===== config.mk =====
export PLATFORM = asap7
export DESIGN_NAME = reduce_ingress_arbiter
export DESIGN_NICKNAME = d
export VERILOG_FILES = /design/src/rtl/reduce_pkg.sv /design/src/rtl/rr_arbiter.sv /design/src/rtl/reduce_ingress_arbiter.sv
export SDC_FILE = /design/constraint.sdc
export NUM_CORES = 1
export LEC_CHECK = 0
export ABC_CLOCK_PERIOD_IN_PS = 891
export BUFFER_PORTS_ARGS = -buffer_cell BUFx4_ASAP7_75t_R
export CORE_AREA = 1.2 1.2 24.6 15.5
export CORNER = TC
export DETAILED_ROUTE_END_ITERATION = 8
export DIE_AREA = 0 0 25.8 16.7
export PLACE_DENSITY = 0.8
export SLEW_MARGIN = 20
export SYNTH_ARGS = -nofsm -noshare
export SYNTH_HDL_FRONTEND = slang
export SYNTH_SLANG_ARGS = --single-unit

===== constraint.sdc =====
# times in ps, capacitances in fF
create_clock -name clk -period 891 [get_ports clk]
set_input_delay 178.2 -clock clk [delete_from_list [all_inputs] [get_ports clk]]
set_output_delay 178.2 -clock clk [all_outputs]
set_load 5 [all_outputs]

===== src/rtl/reduce_pkg.sv =====
// Reduction flit layout shared by the ingress arbiter and the reduce unit.
// Offsets are relative to the payload width; the payload occupies bits [PayloadWidth-1:0].
package reduce_pkg;
  localparam int ALG_OFS   = 0;
  localparam int ALG_W     = 2;
  localparam int OP_OFS    = 2;
  localparam int OP_W      = 4;
  localparam int TAG_OFS   = 6;
  localparam int TAG_W     = 8;
  localparam int CTX_OFS   = 14;
  localparam int CTX_W     = 4;
  localparam int RANK_OFS  = 18;
  localparam int RANK_W    = 8;
  localparam int SRC_OFS   = 26;
  localparam int SRC_W     = 8;
  localparam int DST_OFS   = 34;
  localparam int DST_W     = 8;
  localparam int VALID_OFS = 49;
  localparam int HDR_W     = 50;

  // Reduction flits carry 2'b11 in op[3:2].
  localparam logic [1:0] OP_REDUCE = 2'b11;

  typedef enum logic [1:0] {
    ALG_SUM = 2'b00,
    ALG_MAX = 2'b01,
    ALG_MIN = 2'b10,
    ALG_BOR = 2'b11
  } alg_op_e;

  // Full flit width for a given payload width; the children field sits right above it.
  function automatic int flit_w(input int payload_w);
    return payload_w + HDR_W;
  endfunction
endpackage


===== src/rtl/rr_arbiter.sv =====
// Round-robin arbiter: first requester at or after the pointer wins; the pointer
// moves past the winner only when the grant is actually taken.
module rr_arbiter #(
  parameter  int NUM_PORTS = 4,
  localparam int PTRW      = (NUM_PORTS > 1) ? $clog2(NUM_PORTS) : 1
) (
  input  logic                 clk,
  input  logic                 rst,
  input  logic [NUM_PORTS-1:0] req,
  input  logic                 advance,
  output logic [NUM_PORTS-1:0] grant,
  output logic [PTRW-1:0]      grant_idx
);
  logic [PTRW-1:0] ptr;
  logic [PTRW-1:0] idx;
  logic            found;

  always_comb begin
    grant     = '0;
    grant_idx = '0;
    found     = 1'b0;
    idx       = '0;
    for (int i = 0; i < NUM_PORTS; i++) begin
      idx = PTRW'((int'(ptr) + i) % NUM_PORTS);
      if (!found && req[idx]) begin
        found      = 1'b1;
        grant[idx] = 1'b1;
        grant_idx  = idx;
      end
    end
  end

  always_ff @(posedge clk) begin
    if (rst)
      ptr <= '0;
    else if (advance)
      ptr <= (grant_idx == PTRW'(NUM_PORTS - 1)) ? '0 : grant_idx + 1'b1;
  end
endmodule


===== src/rtl/reduce_ingress_arbiter.sv =====
// Feeds reduction flits from NUM_PORTS input queues into the shared reduce unit,
// spacing same-slot issues by the adder latency and prepending the children count.
module reduce_ingress_arbiter
  import reduce_pkg::*;
#(
  parameter int NUM_PORTS          = 4,
  parameter int lg_numprocs        = 3,
  parameter int PayloadWidth       = 32,
  parameter int ReductionTableSize = 2,
  parameter int AdderLatency       = 4,
  localparam int IW = (ReductionTableSize > 1) ? $clog2(ReductionTableSize) : 1
) (
  input  logic                                        clk,
  input  logic                                        rst,
  input  logic [NUM_PORTS-1:0]                        req_valid,
  input  logic [NUM_PORTS*(PayloadWidth+HDR_W)-1:0]   req_flit,
  output logic [NUM_PORTS-1:0]                        req_ready,
  input  logic                                        cfg_we,
  input  logic [IW-1:0]                               cfg_slot,
  input  logic [lg_numprocs-1:0]                      cfg_children,
  output logic                                        out_valid,
  output logic [PayloadWidth+HDR_W+lg_numprocs-1:0]   out_flit,
  input  logic                                        out_ready,
  output logic [15:0]                                 issued_count,
  output logic [15:0]                                 drop_count
);
  localparam int FW   = PayloadWidth + HDR_W;
  localparam int CW   = $clog2(AdderLatency + 1);
  localparam int PTRW = (NUM_PORTS > 1) ? $clog2(NUM_PORTS) : 1;

  logic [NUM_PORTS-1:0][FW-1:0] flits;
  logic [IW-1:0]                slot_of [NUM_PORTS];
  logic [NUM_PORTS-1:0]         eligible;
  logic [CW-1:0]                cool [ReductionTableSize];
  logic [lg_numprocs-1:0]       child_tbl [ReductionTableSize];

  logic [NUM_PORTS-1:0] grant;
  logic [PTRW-1:0]      gidx;
  logic                 can_take;
  logic                 grant_any;
  logic [FW-1:0]        gflit;
  logic [IW-1:0]        gslot;

  assign flits = req_flit;

  // A flit with its valid bit clear is always eligible: it is only drained, never issued.
  for (genvar p = 0; p < NUM_PORTS; p++) begin : g_port
    assign slot_of[p]  = flits[p][PayloadWidth+TAG_OFS +: IW];
    assign eligible[p] = req_valid[p] & (~flits[p][FW-1] | (cool[slot_of[p]] == '0));
  end

  assign can_take = ~rst & (~out_valid | out_ready);

  rr_arbiter #(.NUM_PORTS(NUM_PORTS)) u_arb (
    .clk       (clk),
    .rst       (rst),
    .req       (eligible & {NUM_PORTS{can_take}}),
    .advance   (grant_any),
    .grant     (grant),
    .grant_idx (gidx)
  );

  assign grant_any = |grant;
  assign req_ready = grant;
  assign gflit     = flits[gidx];
  assign gslot     = slot_of[gidx];

  always_ff @(posedge clk) begin
    if (rst) begin
      out_valid    <= 1'b0;
      out_flit     <= '0;
      issued_count <= '0;
      drop_count   <= '0;
      for (int s = 0; s < ReductionTableSize; s++) begin
        cool[s]      <= '0;
        child_tbl[s] <= '0;
      end
    end else begin
      for (int s = 0; s < ReductionTableSize; s++)
        if (cool[s] != '0) cool[s] <= cool[s] - 1'b1;

      // Table write lands at this edge, so a same-cycle issue still reads the old entry.
      if (cfg_we) child_tbl[cfg_slot] <= cfg_children;

      if (out_valid && out_ready) out_valid <= 1'b0;

      if (grant_any) begin
        if (gflit[FW-1]) begin
          out_valid    <= 1'b1;
          out_flit     <= {child_tbl[gslot], gflit};
          cool[gslot]  <= CW'(AdderLatency);
          issued_count <= issued_count + 16'd1;
        end else begin
          drop_count   <= drop_count + 16'd1;
        end
      end
    end
  end
endmodule


After elaboration in Yosys (flattened, before gate mapping). Memory sizes are Yosys's and may differ from the RTL's. A register that Yosys moved wholly into a read port is not among the register bits. Cells that the tools add are included. Widths: inputs -> output; s select.

Memory bits (writable): 12. Memories kept: 2. Bits of input ports: 340. Bits in latches: 0. Memory bits (read-only): 0. Word-level logic and storage cells: 127. Output and inout port bits: 122. Bits in registers: 120.

Memory list: child_tbl (depth 2, bits a word 3, read ports 1, clocked after Yosys merged registers in 1, wr ports 2, line reduce_ingress_arbiter.sv:35) `logic [lg_numprocs-1:0] child_tbl [ReductionTableSize];`; cool (depth 2, bits a word 3, read ports 6, clocked after Yosys merged registers in 0, wr ports 3, line reduce_ingress_arbiter.sv:34) `logic [CW-1:0] cool [ReductionTableSize];`.

Add/sub/neg operators: 8. Equality and inequality tests: 1. Shift operators: 0. Multiplexer cells: 56. Reduce and logical (&&, ||, !) cells: 21. Bitwise operators: 24. $lt $le $gt $ge: 10. Div/mod/pow operators: 0. $mul: 0.

Operators with widths (count): $bmux 82 s2 (1); $mux 82 (1); $mux 1 (33); $add 16x1->16 const B (2); $mux 4 (4); $lt 2x3->1 const B (5); $logic_not 3->1 (4); $or 4x4->4 (3); $bmux 1 s2 (5); $mux 2 (5); $mux 3 (3); $demux 1 s2 (4); $ge 2x1->1 const B (4); $logic_and 1x1->1 (8); $not 1->1 (7); $or 1x1->1 (7); $reduce_bool 3->1 (2); $sub 3x1->3 const B (2); $and 1x1->1 (5); $add 2x1->2 const B (2); $add 2x2->2 const B (2); $and 4x4->4 (1); $reduce_and 2->1 (2); $reduce_or 4->1 (1); other kinds (5) (7).

Longest topological paths before layout. Gate-level depths: netlist of run 1. An unclocked memory read counts as a cell.

Depth after elaboration: 23. Depth in mapped cells: 13. Gate-level depth less buffers: 8.

Hierarchy. From an unflattened synthesis of run 1, not the netlist that was laid out.

Cells, all modules: 1130. Area total of the unflattened synthesis: 124.805 um^2.

By module, submodules not included: reduce_ingress_arbiter (cells an instance 1094, sequential area each 37.908 um^2, area each 121.058 um^2, times used 1); rr_arbiter (cells an instance 36, sequential area each 0.583 um^2, area each 3.747 um^2, times used 1).

Least setup slack after synthesis of run 1. No wires, ideal clock.

Path kind: in2out. From: in rst. To: out req_ready[1]. Path slack: 255.7 ps. Data required time: 712.8 ps. Arrival: 457.1 ps. Cell stages on the path: 10. Path buffers: 5. Path through: BUFx3 INVx2 BUFx2 AND2x2 AO32x1 AO211x2 BUFx4f BUFx2 BUFx2 AND3x1.

Cells in the longest elaborated chain, start to end: 15. Elaborated cells on any way between the ends: 27. Those cells by class: 15 x mux; 6 x bitwise; 6 x reduce/logical.

RTL lines: start: declaration (line reduce_ingress_arbiter.sv:14) `input logic rst,`; $not 1->1 * (line reduce_ingress_arbiter.sv:52) `assign can_take = ~rst & (~out_valid | out_ready);`; $and 1x1->1 * (line reduce_ingress_arbiter.sv:52); $and 4x4->4 * (line reduce_ingress_arbiter.sv:57) `.req (eligible & {NUM_PORTS{can_take}}),`; $bmux 1 s2 (line rr_arbiter.sv:25) `if (!found && req[idx]) begin`; $mux 1 (not written as such) (line rr_arbiter.sv:25); $mux 1 (line rr_arbiter.sv:25); $logic_not 1->1 (line rr_arbiter.sv:25); $logic_and 1x1->1 (line rr_arbiter.sv:25); $mux 1 (line rr_arbiter.sv:25); $logic_not 1->1 (line rr_arbiter.sv:25); $logic_and 1x1->1 (line rr_arbiter.sv:25); $mux 1 (line rr_arbiter.sv:25); $logic_not 1->1 (line rr_arbiter.sv:25); $logic_and 1x1->1 (line rr_arbiter.sv:25); $mux 4 * (line rr_arbiter.sv:25); end: declaration (line reduce_ingress_arbiter.sv:17) `output logic [NUM_PORTS-1:0] req_ready,`.

Mark *: on every way between the ends. The rest lies on a longest branch, timed or not. The select of a mux whose other input is x is not followed.

Worst setup path in the final report of run 1. Ends and elaborated chain as after synthesis.

==> metrics.csv, run 1 <==
metric,value,unit
clockBufferDepth,2,
finalWirelength,4620,um
hold_path_class,reg2reg,
num_vias,14100,
path_class,in2out,
design.core.area,328,um2
synthArstFlopShare,0,
p_leak,0.184,uW
worst_pin_slew,233,ps
finalHoldViolations,0,
cts_repair_resize_count,0,
initial_core_util,0.445,
clock-root-buffer,BUFx8,
drt_iter0_drc,427,
layout-drive-gt1-share,0.417,
die_w,25.8,um
cts_tree,done,
crit_top_cell,BUFx4,
finalSetupTns,0,ps
rsz0062_at_grt,no,
final_cell_mix,"BUFx4, INVx1, NAND2x1",
r2r_cells,10,
end_kind,primary output,
io_pins,462,
whs_path_depth,1,
r2r_end,out_flit[45]$_SDFFE_PP0P_,
via_per_inst,7.57,
die_h,16.7,um
max_freq,1380,MHz
place_congestion,0.603,
slew_headroom,0.272,
drv_slew,0,
diodes,0,
crit_fanout,37,
dieArea,431,um2
fin_crit_sh,0.812,
maxCapViolCount,0,
syn_area,146,um2
dr.pass1.iters,4,
final_common_cell,BUFx4,
worstHoldStart,drop_count[14]$_SDFFE_PP0P_,
cp.required,713,ps
clk_latency,80,ps
synth_cells,1369,
yosys_warnings,1,
startpoint_type,input port,
cpMaxStageDelayCell,AO211x2,
syn-num-nets,1709,
hpwl,3500,um
setup_violations,0,
drc,0,
max_stage_delay,72,ps
num_rows,52,
r2r-start,cool[0][0]$_SDFFE_PP0P_,
status,"complete, no violations",
grt_usage,0.126,
path_clk_slew,12,ps
htree_levels,4,
cts.sinks,132,
crit_buf_inv,4,
r2r_slack,315,ps
ant_nets,0,
ys.flop_type,DFFHQNx1,
post-cts-setup-buffer-count,0,
grt_start_max_net_pins,139,
synth_seq_cells,132,
ys_seq_area_frac,0.264,
worst_clock_skew,6.54,ps
grt_pass1_vias,13100,
grt_pass1_wl,6940,um
peakVddDrop,2.22,mV
path_cells,"BUFx4, INVx2, BUFx3, AND2x2, AO32x1, AO211x2, AND3x1, BUFx4",
fin_crit,724,ps
avgRoutedWirePerCell,2.48,um
hold_end,drop_count[14]$_SDFFE_PP0P_,
cp_top_family,buffers and inverters,
cp.depth,8,
avgSynthCellArea,0.106,um2
cts.hold.buffers_added,0,
io_buffers,461,
cp.arrival,545,ps
post-route-util,0.598,
grt_overflow,0,
area_growth,34.5,%
powerDensity,5560,mW/mm2
layout.nets,2089,
synth_cell_types,38,
cts_made_buffers,17,
-- synthesized netlist by cell type, types with 2 or more instances --
cell type | n | area (um2)
OA31x2 | 4 | 0.875
OR4x1 | 90 | 9.19
OR5x1 | 5 | 0.583
AOI211x1 | 8 | 1.40
AOI22x1 | 6 | 0.875
AND2x2 | 13 | 1.14
NOR2x1 | 32 | 2.80
NAND2x1 | 174 | 15.2
AOI21x1 | 83 | 9.68
OA211x2 | 173 | 20.2
AO31x2 | 4 | 0.933
OAI21x1 | 2 | 0.233
INVx1 | 310 | 13.6
OR3x1 | 25 | 2.19
AO32x1 | 5 | 0.583
OR2x2 | 5 | 0.437
AO21x1 | 107 | 9.36
AOI221x1 | 3 | 0.612
BUFx2 | 94 | 6.85
AO211x2 | 6 | 1.40
AND3x1 | 13 | 1.14
AND5x1 | 18 | 2.10
OA21x2 | 10 | 1.02
BUFx3 | 24 | 2.10
AND4x1 | 11 | 1.12
DFFHQNx1 | 132 | 38.5
-- power breakdown --
part	total, uW	switching (uW)	leakage (uW)	internal (uW)
Clock	236	82.5	0.0106	153
Combinational	582	322	0.144	259
Sequential	272	26.5	0.0294	245
-- area by class of cell --
cell class	instances	area, um2
Fill cell	1796	132
Clock inverter	6	0.496
Timing Repair Buffer	480	49.4
Tap cell	104	3.03
Inverter	311	13.6
Clock buffer	23	6.42
Multi-Input combinational cell	807	84.5
Sequential cell	132	38.5
-- cell families (layout without fill, tap and decap cells) --
family,count (synthesis),count (layout),share of synthesized area
buffers and inverters,430,820,0.156
AND/OR/NAND/NOR,390,390,0.250
flip-flops,132,132,0.264
AO/OA/AOI/OAI,416,416,0.329
XOR/XNOR,1,1,0.00110
-- registers in the layout (all words and copies together), names as in the netlist --
name and count:
child_tbl 6, cool 6, drop_count 16, issued_count 16, out_flit 85, out_valid 1, u_arb.ptr 2
-- metal layers --
metal  up-vias  wire (um)  global-route usage
M7           -          0                   0
M6           0          0                   0
M5           2        373              0.0576
M4         360        653              0.0603
M3        1163       2020               0.230
M2        7174       1570               0.270
M1        5400          -                   -
-- how the worst max path moves through the flow --
stage                     start                         to  slack [ps]
after floorplan             rst               req_ready[1]         256
after global placement      rst  out_flit[65]$_SDFFE_PP0P_         169
after detailed placement    rst  out_flit[38]$_SDFFE_PP0P_         159
after CTS                   rst               req_ready[1]         167
after global routing        rst               req_ready[1]         157
final                       rst               req_ready[1]         167
-- stage by stage --
stage	cell area, um2	instances	power [uW]	hold slack, ps	worst slack [ps]
after floorplan	146	1369	727	59.5	256
after global placement	189	1833	851	63.1	169
after detailed placement	189	1833	855	62.1	159
after CTS	195	1862	1090	62.3	167
after global routing	196	1863	1120	64.7	157
final	196	1863	1090	61.4	167
Power figures use the tool's default switching activity.
==> run 2: changes to the inputs <==
- ABC_AREA: default -> 1
- ABC_CLOCK_PERIOD_IN_PS: 891 -> 720
- CORE_AREA: 1.2 1.2 24.6 15.5 -> 1.2 1.2 25.7 16.1
- DIE_AREA: 0 0 25.8 16.7 -> 0 0 26.9 17.3
- clock period: 891 -> 720 ps (I/O delays scaled with it)
==> run 2 against run 1 <==
Net effect: die area is 8.0% higher; via count shrank 6.2%; largest cell class unchanged; the flow now finishes with violations (max-slew violations); count of clock-buffer cells in the layout decreased by 1; utilization about the same; critical path depth up 5; flip-flop and latch count unchanged; sequential share of layout area shrank 1.6 points; clock skew grew 1.8 ps; routed wire length decreased by 4.4%.
==> metrics.csv, run 2 <==
metric,value,unit,change
final_cell_mix,"BUFx4, NAND2x1, NOR2x1",,
clk_latency,81,ps,about the same
dr.pass1.iters,4,,unchanged
cp.arrival,528,ps,-17 ps
cts_repair_resize_count,0,,unchanged
avgSynthCellArea,0.119,um2,+12%
clockBufferDepth,2,,unchanged
path_clk_slew,13,ps,about the same
startpoint_type,input port,,
die_w,26.9,um,+4.3%
synthArstFlopShare,0,,unchanged
clock-root-buffer,BUFx8,,
grt_pass1_wl,6800,um,-2.0%
fin_crit_sh,0.934,,
synth_compound_area_frac,0.325,,-0.00368
status,"complete, but fails checks",,
end_kind,primary output,,
io_pins,462,,unchanged
yosys_warnings,1,,unchanged
rsz0062_at_grt,no,,
diodes,0,,unchanged
synth.most_common_cell,NAND2x1,,
dpl_cell_area,203,um2,+7.8%
synth_cell_types,30,,-21%
instances_no_fill,1865,,+0.11%
largest_register_ffs,85,,unchanged
worst_clock_skew,8.38,ps,+1.84 ps
path_class,in2out,,
largest_registers,"out_flit x85, drop_count x16, issued_count x16",,
synth_comb_area_leader,compound AO/OA/AOI/OAI gates,,
layout-drive-gt1-share,0.353,,-0.0638
synth_cells,1338,,-2.3%
yosysTopAreaCellShare,0.241,,-0.0231
dieArea,465,um2,+8.0%
cts_tree,done,,
synthTopCellsByCount,"NAND2x1, NOR2x1, OAI21x1",,
failed_checks,max-slew violations,,
hpwl,3540,um,+1.1%
grt_usage,0.115,,-0.0109
regMostFlops,out_flit,,
via_per_inst,7.09,,-6.3%
drc,0,,unchanged
grt_start_max_net_pins,108,,-22%
synth_area_leaders,"DFFHQNx1, OAI21x1, NAND2x1, NOR2x1, AOI21x1",,
place_congestion,0.596,,-1.1%
synthAdderAreaFrac,0,,unchanged
cts.sinks,132,,unchanged
hold_path_class,reg2reg,,
finalHoldViolations,0,,unchanged
post-cts-setup-buffer-count,0,,unchanged
finalWirelength,4420,um,-4.4%
maxCapViolCount,0,,unchanged
avgRoutedWirePerCell,2.37,um,-4.5%
die_h,17.3,um,+3.6%
layout.nets,2084,,-0.24%
cts_made_buffers,17,,unchanged
worst_pin_slew,337,ps,+104 ps
fin_area,213,um2,+8.6%
drt_iter0_drc,249,,-42%
synthXorXnorAreaFrac,0.0311,,+0.0300
grt_overflow,0,,unchanged
syn-num-nets,1678,,-1.8%
area_growth,33.3,%,
drv_slew,19,,+19
ys.flop_type,DFFHQNx1,,
max_freq,1490,MHz,
slew_headroom,-0.0534,,-0.325
synth-simple-area-share,0.301,,+0.0512
io_buffers,461,,unchanged
setup_violations,0,,unchanged
design.core.area,356,um2,+8.7%
cp.required,576,ps,-137 ps
cts.hold.buffers_added,0,,unchanged
num_rows,54,,+3.8%
syn_area,160,um2,+9.6%
crit_fanout,18,,-51%
htree_levels,4,,unchanged
ys_seq_area_frac,0.241,,-0.0231
synth_top_cell_by_area,DFFHQNx1,,
dp_cells,1832,,-0.055%
initial_core_util,0.449,,+0.00386
grt_pass1_vias,12500,,-4.9%
final_common_cell,BUFx4,,
finalSetupTns,0,ps,unchanged
ant_nets,0,,unchanged
synth_seq_cells,132,,unchanged
fin_crit,672,ps,
num_vias,13200,,-6.2%
==> run 2: changes by cell type in the layout (fill, tap and decap cells not counted), sizes merged, moves of 18 or more <==
cell,change
XOR2,+31
AOI21,+51
AND5,-18
OR4,-90
NOR2,+180
OA211,-170
OAI21,+191
INV,-153
OR3,-23
AO21,-104
NAND2,+92
OAI22,+81
==> run 2: path summary, 6_finish.rpt <==
| path | slack [ps] | depth (start not counted) | end | start |
|---|---|---|---|---|
| setup / recovery | 48 | 13 | req_ready[2] | rst |
| setup reg to reg | 88 | 14 | out_flit[69]$_SDFFE_PP0P_ | u_arb.ptr[0]$_SDFFE_PP0P_ |
| hold reg to reg | 65 | 2 | cool[0][2]$_SDFFE_PP1P_ | cool[0][2]$_SDFFE_PP1P_ |
| hold / removal | 65 | 2 | cool[0][2]$_SDFFE_PP1P_ | cool[0][2]$_SDFFE_PP1P_ |
==> run 2: layout make-up <==
type / instances / area, um2
inverter: 158 / 7.12
multi-input combinational: 955 / 105
clock buffer: 22 / 7.26
tap: 108 / 3.15
clock inverter: 10 / 1.91
sequential: 132 / 38.5
fill: 1805 / 143
timing repair buffer: 480 / 49.9
==> run 2: worst max-delay path, stage by stage <==
cell	delay, ps
BUFx5	32
NOR2x2	31
NAND2x1	25
OAI21x1	21
AOI21x1	34
NOR2x2	28
INVx1	15
AOI21x1	25
NAND2x2	46
NAND2x2	35
INVx6	22
NOR2x1	15
BUFx4	35
==> run 2: cell families (layout without fill, tap and decap cells) <==
| kind of cell | after synthesis | after routing |
|---|---|---|
| buffers and inverters | 251 | 670 |
| xor gates and xnor gates | 31 | 31 |
| and+or+nand+nor | 500 | 500 |
| AOI/OAI and AO/OA | 424 | 424 |
| DFF | 132 | 132 |
==> run 2: through the flow <==
stage / hold slack (ps) / worst slack [ps] / util
after floorplan: 62.6 / 63.1 / -
after global placement: 64.3 / 55.0 / 0.571
after detailed placement: 64.1 / 42.4 / 0.571
after CTS: 64.5 / 53.4 / 0.597
after global routing: 67.0 / 30.0 / 0.598
final: 64.6 / 47.7 / 0.598
==> run 2: layer usage <==
metal  track usage  wire [um]  vias to the layer above  share of wire
M5          0.0516        342                        2          0.077
M6               0          0                        0              0
M1               -          -                     5119              -
M7               0          0                        -              0
M2           0.257       1590                     6805           0.36
M4          0.0594        620                      324           0.14
M3           0.199       1860                      976           0.42
Power of run 2 is left out: the tool's default activity adds up to more than one toggle a clock period on the data nets, which glitch-free logic cannot reach.
==> run 3: changes to the inputs <==
--- a/config.mk
+++ b/config.mk
@@ -9,11 +9,15 @@
 export ABC_CLOCK_PERIOD_IN_PS = 720
 export BUFFER_PORTS_ARGS = -buffer_cell BUFx4_ASAP7_75t_R
-export CORE_AREA = 1.2 1.2 25.7 16.1
+export CELL_PAD_IN_SITES_DETAIL_PLACEMENT = 0
+export CELL_PAD_IN_SITES_GLOBAL_PLACEMENT = 2
+export CORE_AREA = 1.2 1.2 29.7 18.6
 export CORNER = TC
 export DETAILED_ROUTE_END_ITERATION = 8
-export DIE_AREA = 0 0 26.9 17.3
-export PLACE_DENSITY = 0.8
+export DIE_AREA = 0 0 30.9 19.8
+export PLACE_DENSITY = 0.89
 export SLEW_MARGIN = 20
 export SYNTH_ARGS = -nofsm -noshare
 export SYNTH_HDL_FRONTEND = slang
+export SYNTH_HIERARCHICAL = 1
+export SYNTH_MINIMUM_KEEP_SIZE = 0
 export SYNTH_SLANG_ARGS = --single-unit
==> constraint.sdc (replaced) <==
# times in ps, capacitances in fF
create_clock -name clk -period 720 [get_ports clk]
set_input_delay 144 -clock clk [delete_from_list [all_inputs] [get_ports clk]]
set_output_delay 144 -clock clk [all_outputs]
set_load 2 [all_outputs]
==> run 3 against run 2 <==
Net effect: the run now ends clean; global-route usage fell by 2.6 points; design area fell by 6.6%; maximum frequency rose by 10%; worst setup slack improved by 61 ps; synthesized cell count fell by 6.4%; count of clock-buffer cells in the layout rose by 1; register-to-register slack improved by 33 ps; synthesized area fell by 9.4%; die area rose by 31%; critical path depth rose by 1; non-clock buffer count rose by 3; clock skew fell by 0.14 ps.
==> metrics.csv, run 3 <==
metric,value,unit,change
die_h,19.8,um,+14%
layout-drive-gt1-share,0.340,,-0.0130
regArea,38.5,um2,unchanged
status,"complete, no violations",,
syn_area,145,um2,-9.4%
io_buffers,461,,unchanged
worst_clock_skew,8.24,ps,-0.143 ps
cp.required,576,ps,about the same
synth.most_common_cell,AOI21x1,,
num_rows,63,,+17%
nFillCells,2422,,+34%
initial_core_util,0.299,,-0.150
cts_made_buffers,17,,unchanged
synth-simple-area-share,0.240,,-0.0620
path_class,in2out,,
largest_registers,"out_flit x85, drop_count x16, issued_count x16",,
area_growth,37.5,%,
yosys_warnings,39,,+38
cts.sinks,132,,unchanged
finalWirelength,4530,um,+2.5%
clockBufferDepth,2,,unchanged
synth_top_cell_by_area,DFFHQNx1,,
rsz0062_at_grt,no,,
crit_fanout,4,,-14
slew_headroom,0.205,,+0.258
largest_register_ffs,85,,unchanged
dpl_cell_area,191,um2,-6.1%
grt_pass1_vias,11800,,-5.3%
setup_violations,0,,unchanged
synth_comb_area_leader,compound AO/OA/AOI/OAI gates,,
grt_usage,0.0883,,-0.0263
max_freq,1640,MHz,+10%
r2r_end,out_flit[2]$_SDFFE_PP0P_,,
timing.final.ws_setup,109,ps,+61.4 ps
synthAdderAreaFrac,0,,unchanged
hold_path_class,reg2reg,,
path_clk_slew,14,ps,about the same
clk_latency,80,ps,-2 ps
r2r-start,cool[0][0]$_SDFFE_PP0P_,,
synth_cells,1252,,-6.4%
fin_area,199,um2,-6.6%
avgRoutedWirePerCell,2.46,um,+4.0%
cts_tree,done,,
finalSetupTns,0,ps,unchanged
synthTopCellsByCount,"AOI21x1, NAND2x1, INVx1",,
hold_slack,51.3,ps,-13.3 ps
post-cts-setup-buffer-count,0,,unchanged
avgSynthCellArea,0.116,um2,-3.2%
cp.arrival,467,ps,-61 ps
place_congestion,0.580,,-2.7%
synthXorXnorAreaFrac,0.00444,,-0.0267
ant_nets,0,,unchanged
num_vias,12500,,-5.2%
cp-startpoint,out_ready,,
io_pins,462,,unchanged
final_common_cell,BUFx4,,
drv_slew,0,,-19
cts_repair_resize_count,0,,unchanged
regMostFlops,out_flit,,
layout.nets,2008,,-3.6%
worst_pin_slew,255,ps,-82.6 ps
cts.hold.buffers_added,0,,unchanged
finalHoldViolations,0,,unchanged
die_w,30.9,um,+15%
drc,0,,unchanged
r2r_slack,120,ps,+33 ps
htree_levels,4,,unchanged
dr.pass1.iters,4,,unchanged
worstSetupEndpoint,req_ready[1],,
grt_overflow,0,,unchanged
maxCapViolCount,0,,unchanged
multi_input_area,91.5,um2,-13%
synth_seq_cells,132,,unchanged
r2r_cells,19,,+5
grt_start_max_net_pins,77,,-29%
startpoint_type,input port,,
synth_cell_types,29,,-3.3%
fin_crit,611,ps,-61.4 ps
ys.flop_type,DFFHQNx1,,
design.core.area,484,um2,+36%
via_per_inst,6.82,,-3.8%
synthArstFlopShare,0,,unchanged
clock-root-buffer,BUFx8,,
end_kind,primary output,,
diodes,0,,unchanged
dieArea,612,um2,+31%
drt_iter0_drc,147,,-41%
pre_cts_slack,51.1,ps,+8.75 ps
ys_seq_area_frac,0.266,,+0.0251
yosysTopAreaCellShare,0.266,,+0.0251
grt_pass1_wl,6740,um,-0.96%
final_cell_mix,"BUFx4, AOI21x1, NAND2x1",,
syn-num-nets,1592,,-5.1%
synth_area_leaders,"DFFHQNx1, AOI21x1, NAND2x1, OAI21x1, AO21x1",,
hpwl,3690,um,+4.3%
fin_crit_sh,0.848,,-0.0853
synth_compound_area_frac,0.389,,+0.0636
[run 3: worst min-delay path by stage]
stage	startpoint	depth (start not counted)	slack [ps]	endpoint
after global routing	out_flit[69]$_SDFFE_PP0P_	1	53	out_flit[69]$_SDFFE_PP0P_
after global placement	out_flit[11]$_SDFFE_PP0P_	1	51	out_flit[11]$_SDFFE_PP0P_
after floorplan	out_flit[45]$_SDFFE_PP0P_	1	50	out_flit[45]$_SDFFE_PP0P_
after detailed placement	out_flit[6]$_SDFFE_PP0P_	1	52	out_flit[6]$_SDFFE_PP0P_
final	out_flit[49]$_SDFFE_PP0P_	1	51	out_flit[49]$_SDFFE_PP0P_
after CTS	out_flit[70]$_SDFFE_PP0P_	1	52	out_flit[70]$_SDFFE_PP0P_
[run 3: layer usage]
metal,vias up,routed length (um),global-route usage
M7,-,0,0
M6,0,7,0.00130
M5,10,502,0.0561
M4,350,568,0.0533
M3,803,1820,0.150
M2,6455,1630,0.180
M1,4919,-,-
[run 3: layout make-up]
class | instances | share of cell area
multi-input combinational | 884 | 0.460
timing repair buffer | 483 | 0.251
sequential | 132 | 0.194
inverter | 150 | 0.0345
clock buffer | 23 | 0.0341
tap | 158 | 0.0232
clock inverter | 8 | 0.00359
[run 3: kinds of logic after synthesis]
family                    Yosys count
AOI/OAI and AO/OA                 506
and+or+nand+nor                   374
buffers and inverters             236
DFF                               132
xor gates and xnor gates            4
[run 3: worst max-delay path, cell delays in order]
cell and delay (ps):
BUFx4 22, NOR2x1 15, NOR2x1 21, OA211x2 51, INVx1 14, NOR2x1 12
NOR2x1 21, NAND2x1 17, NOR2x1 19, NAND2x2 16, OAI21x1 20, NOR2x1 30
AND2x2 32, BUFx4 28
[run 3: metrics by stage]
step | cells | utilization
after floorplan | 1252 | -
after global placement | 1806 | 0.394
after detailed placement | 1806 | 0.394
after CTS | 1837 | 0.410
after global routing | 1838 | 0.411
final | 1838 | 0.411
Power of run 3 is left out for the same reason.
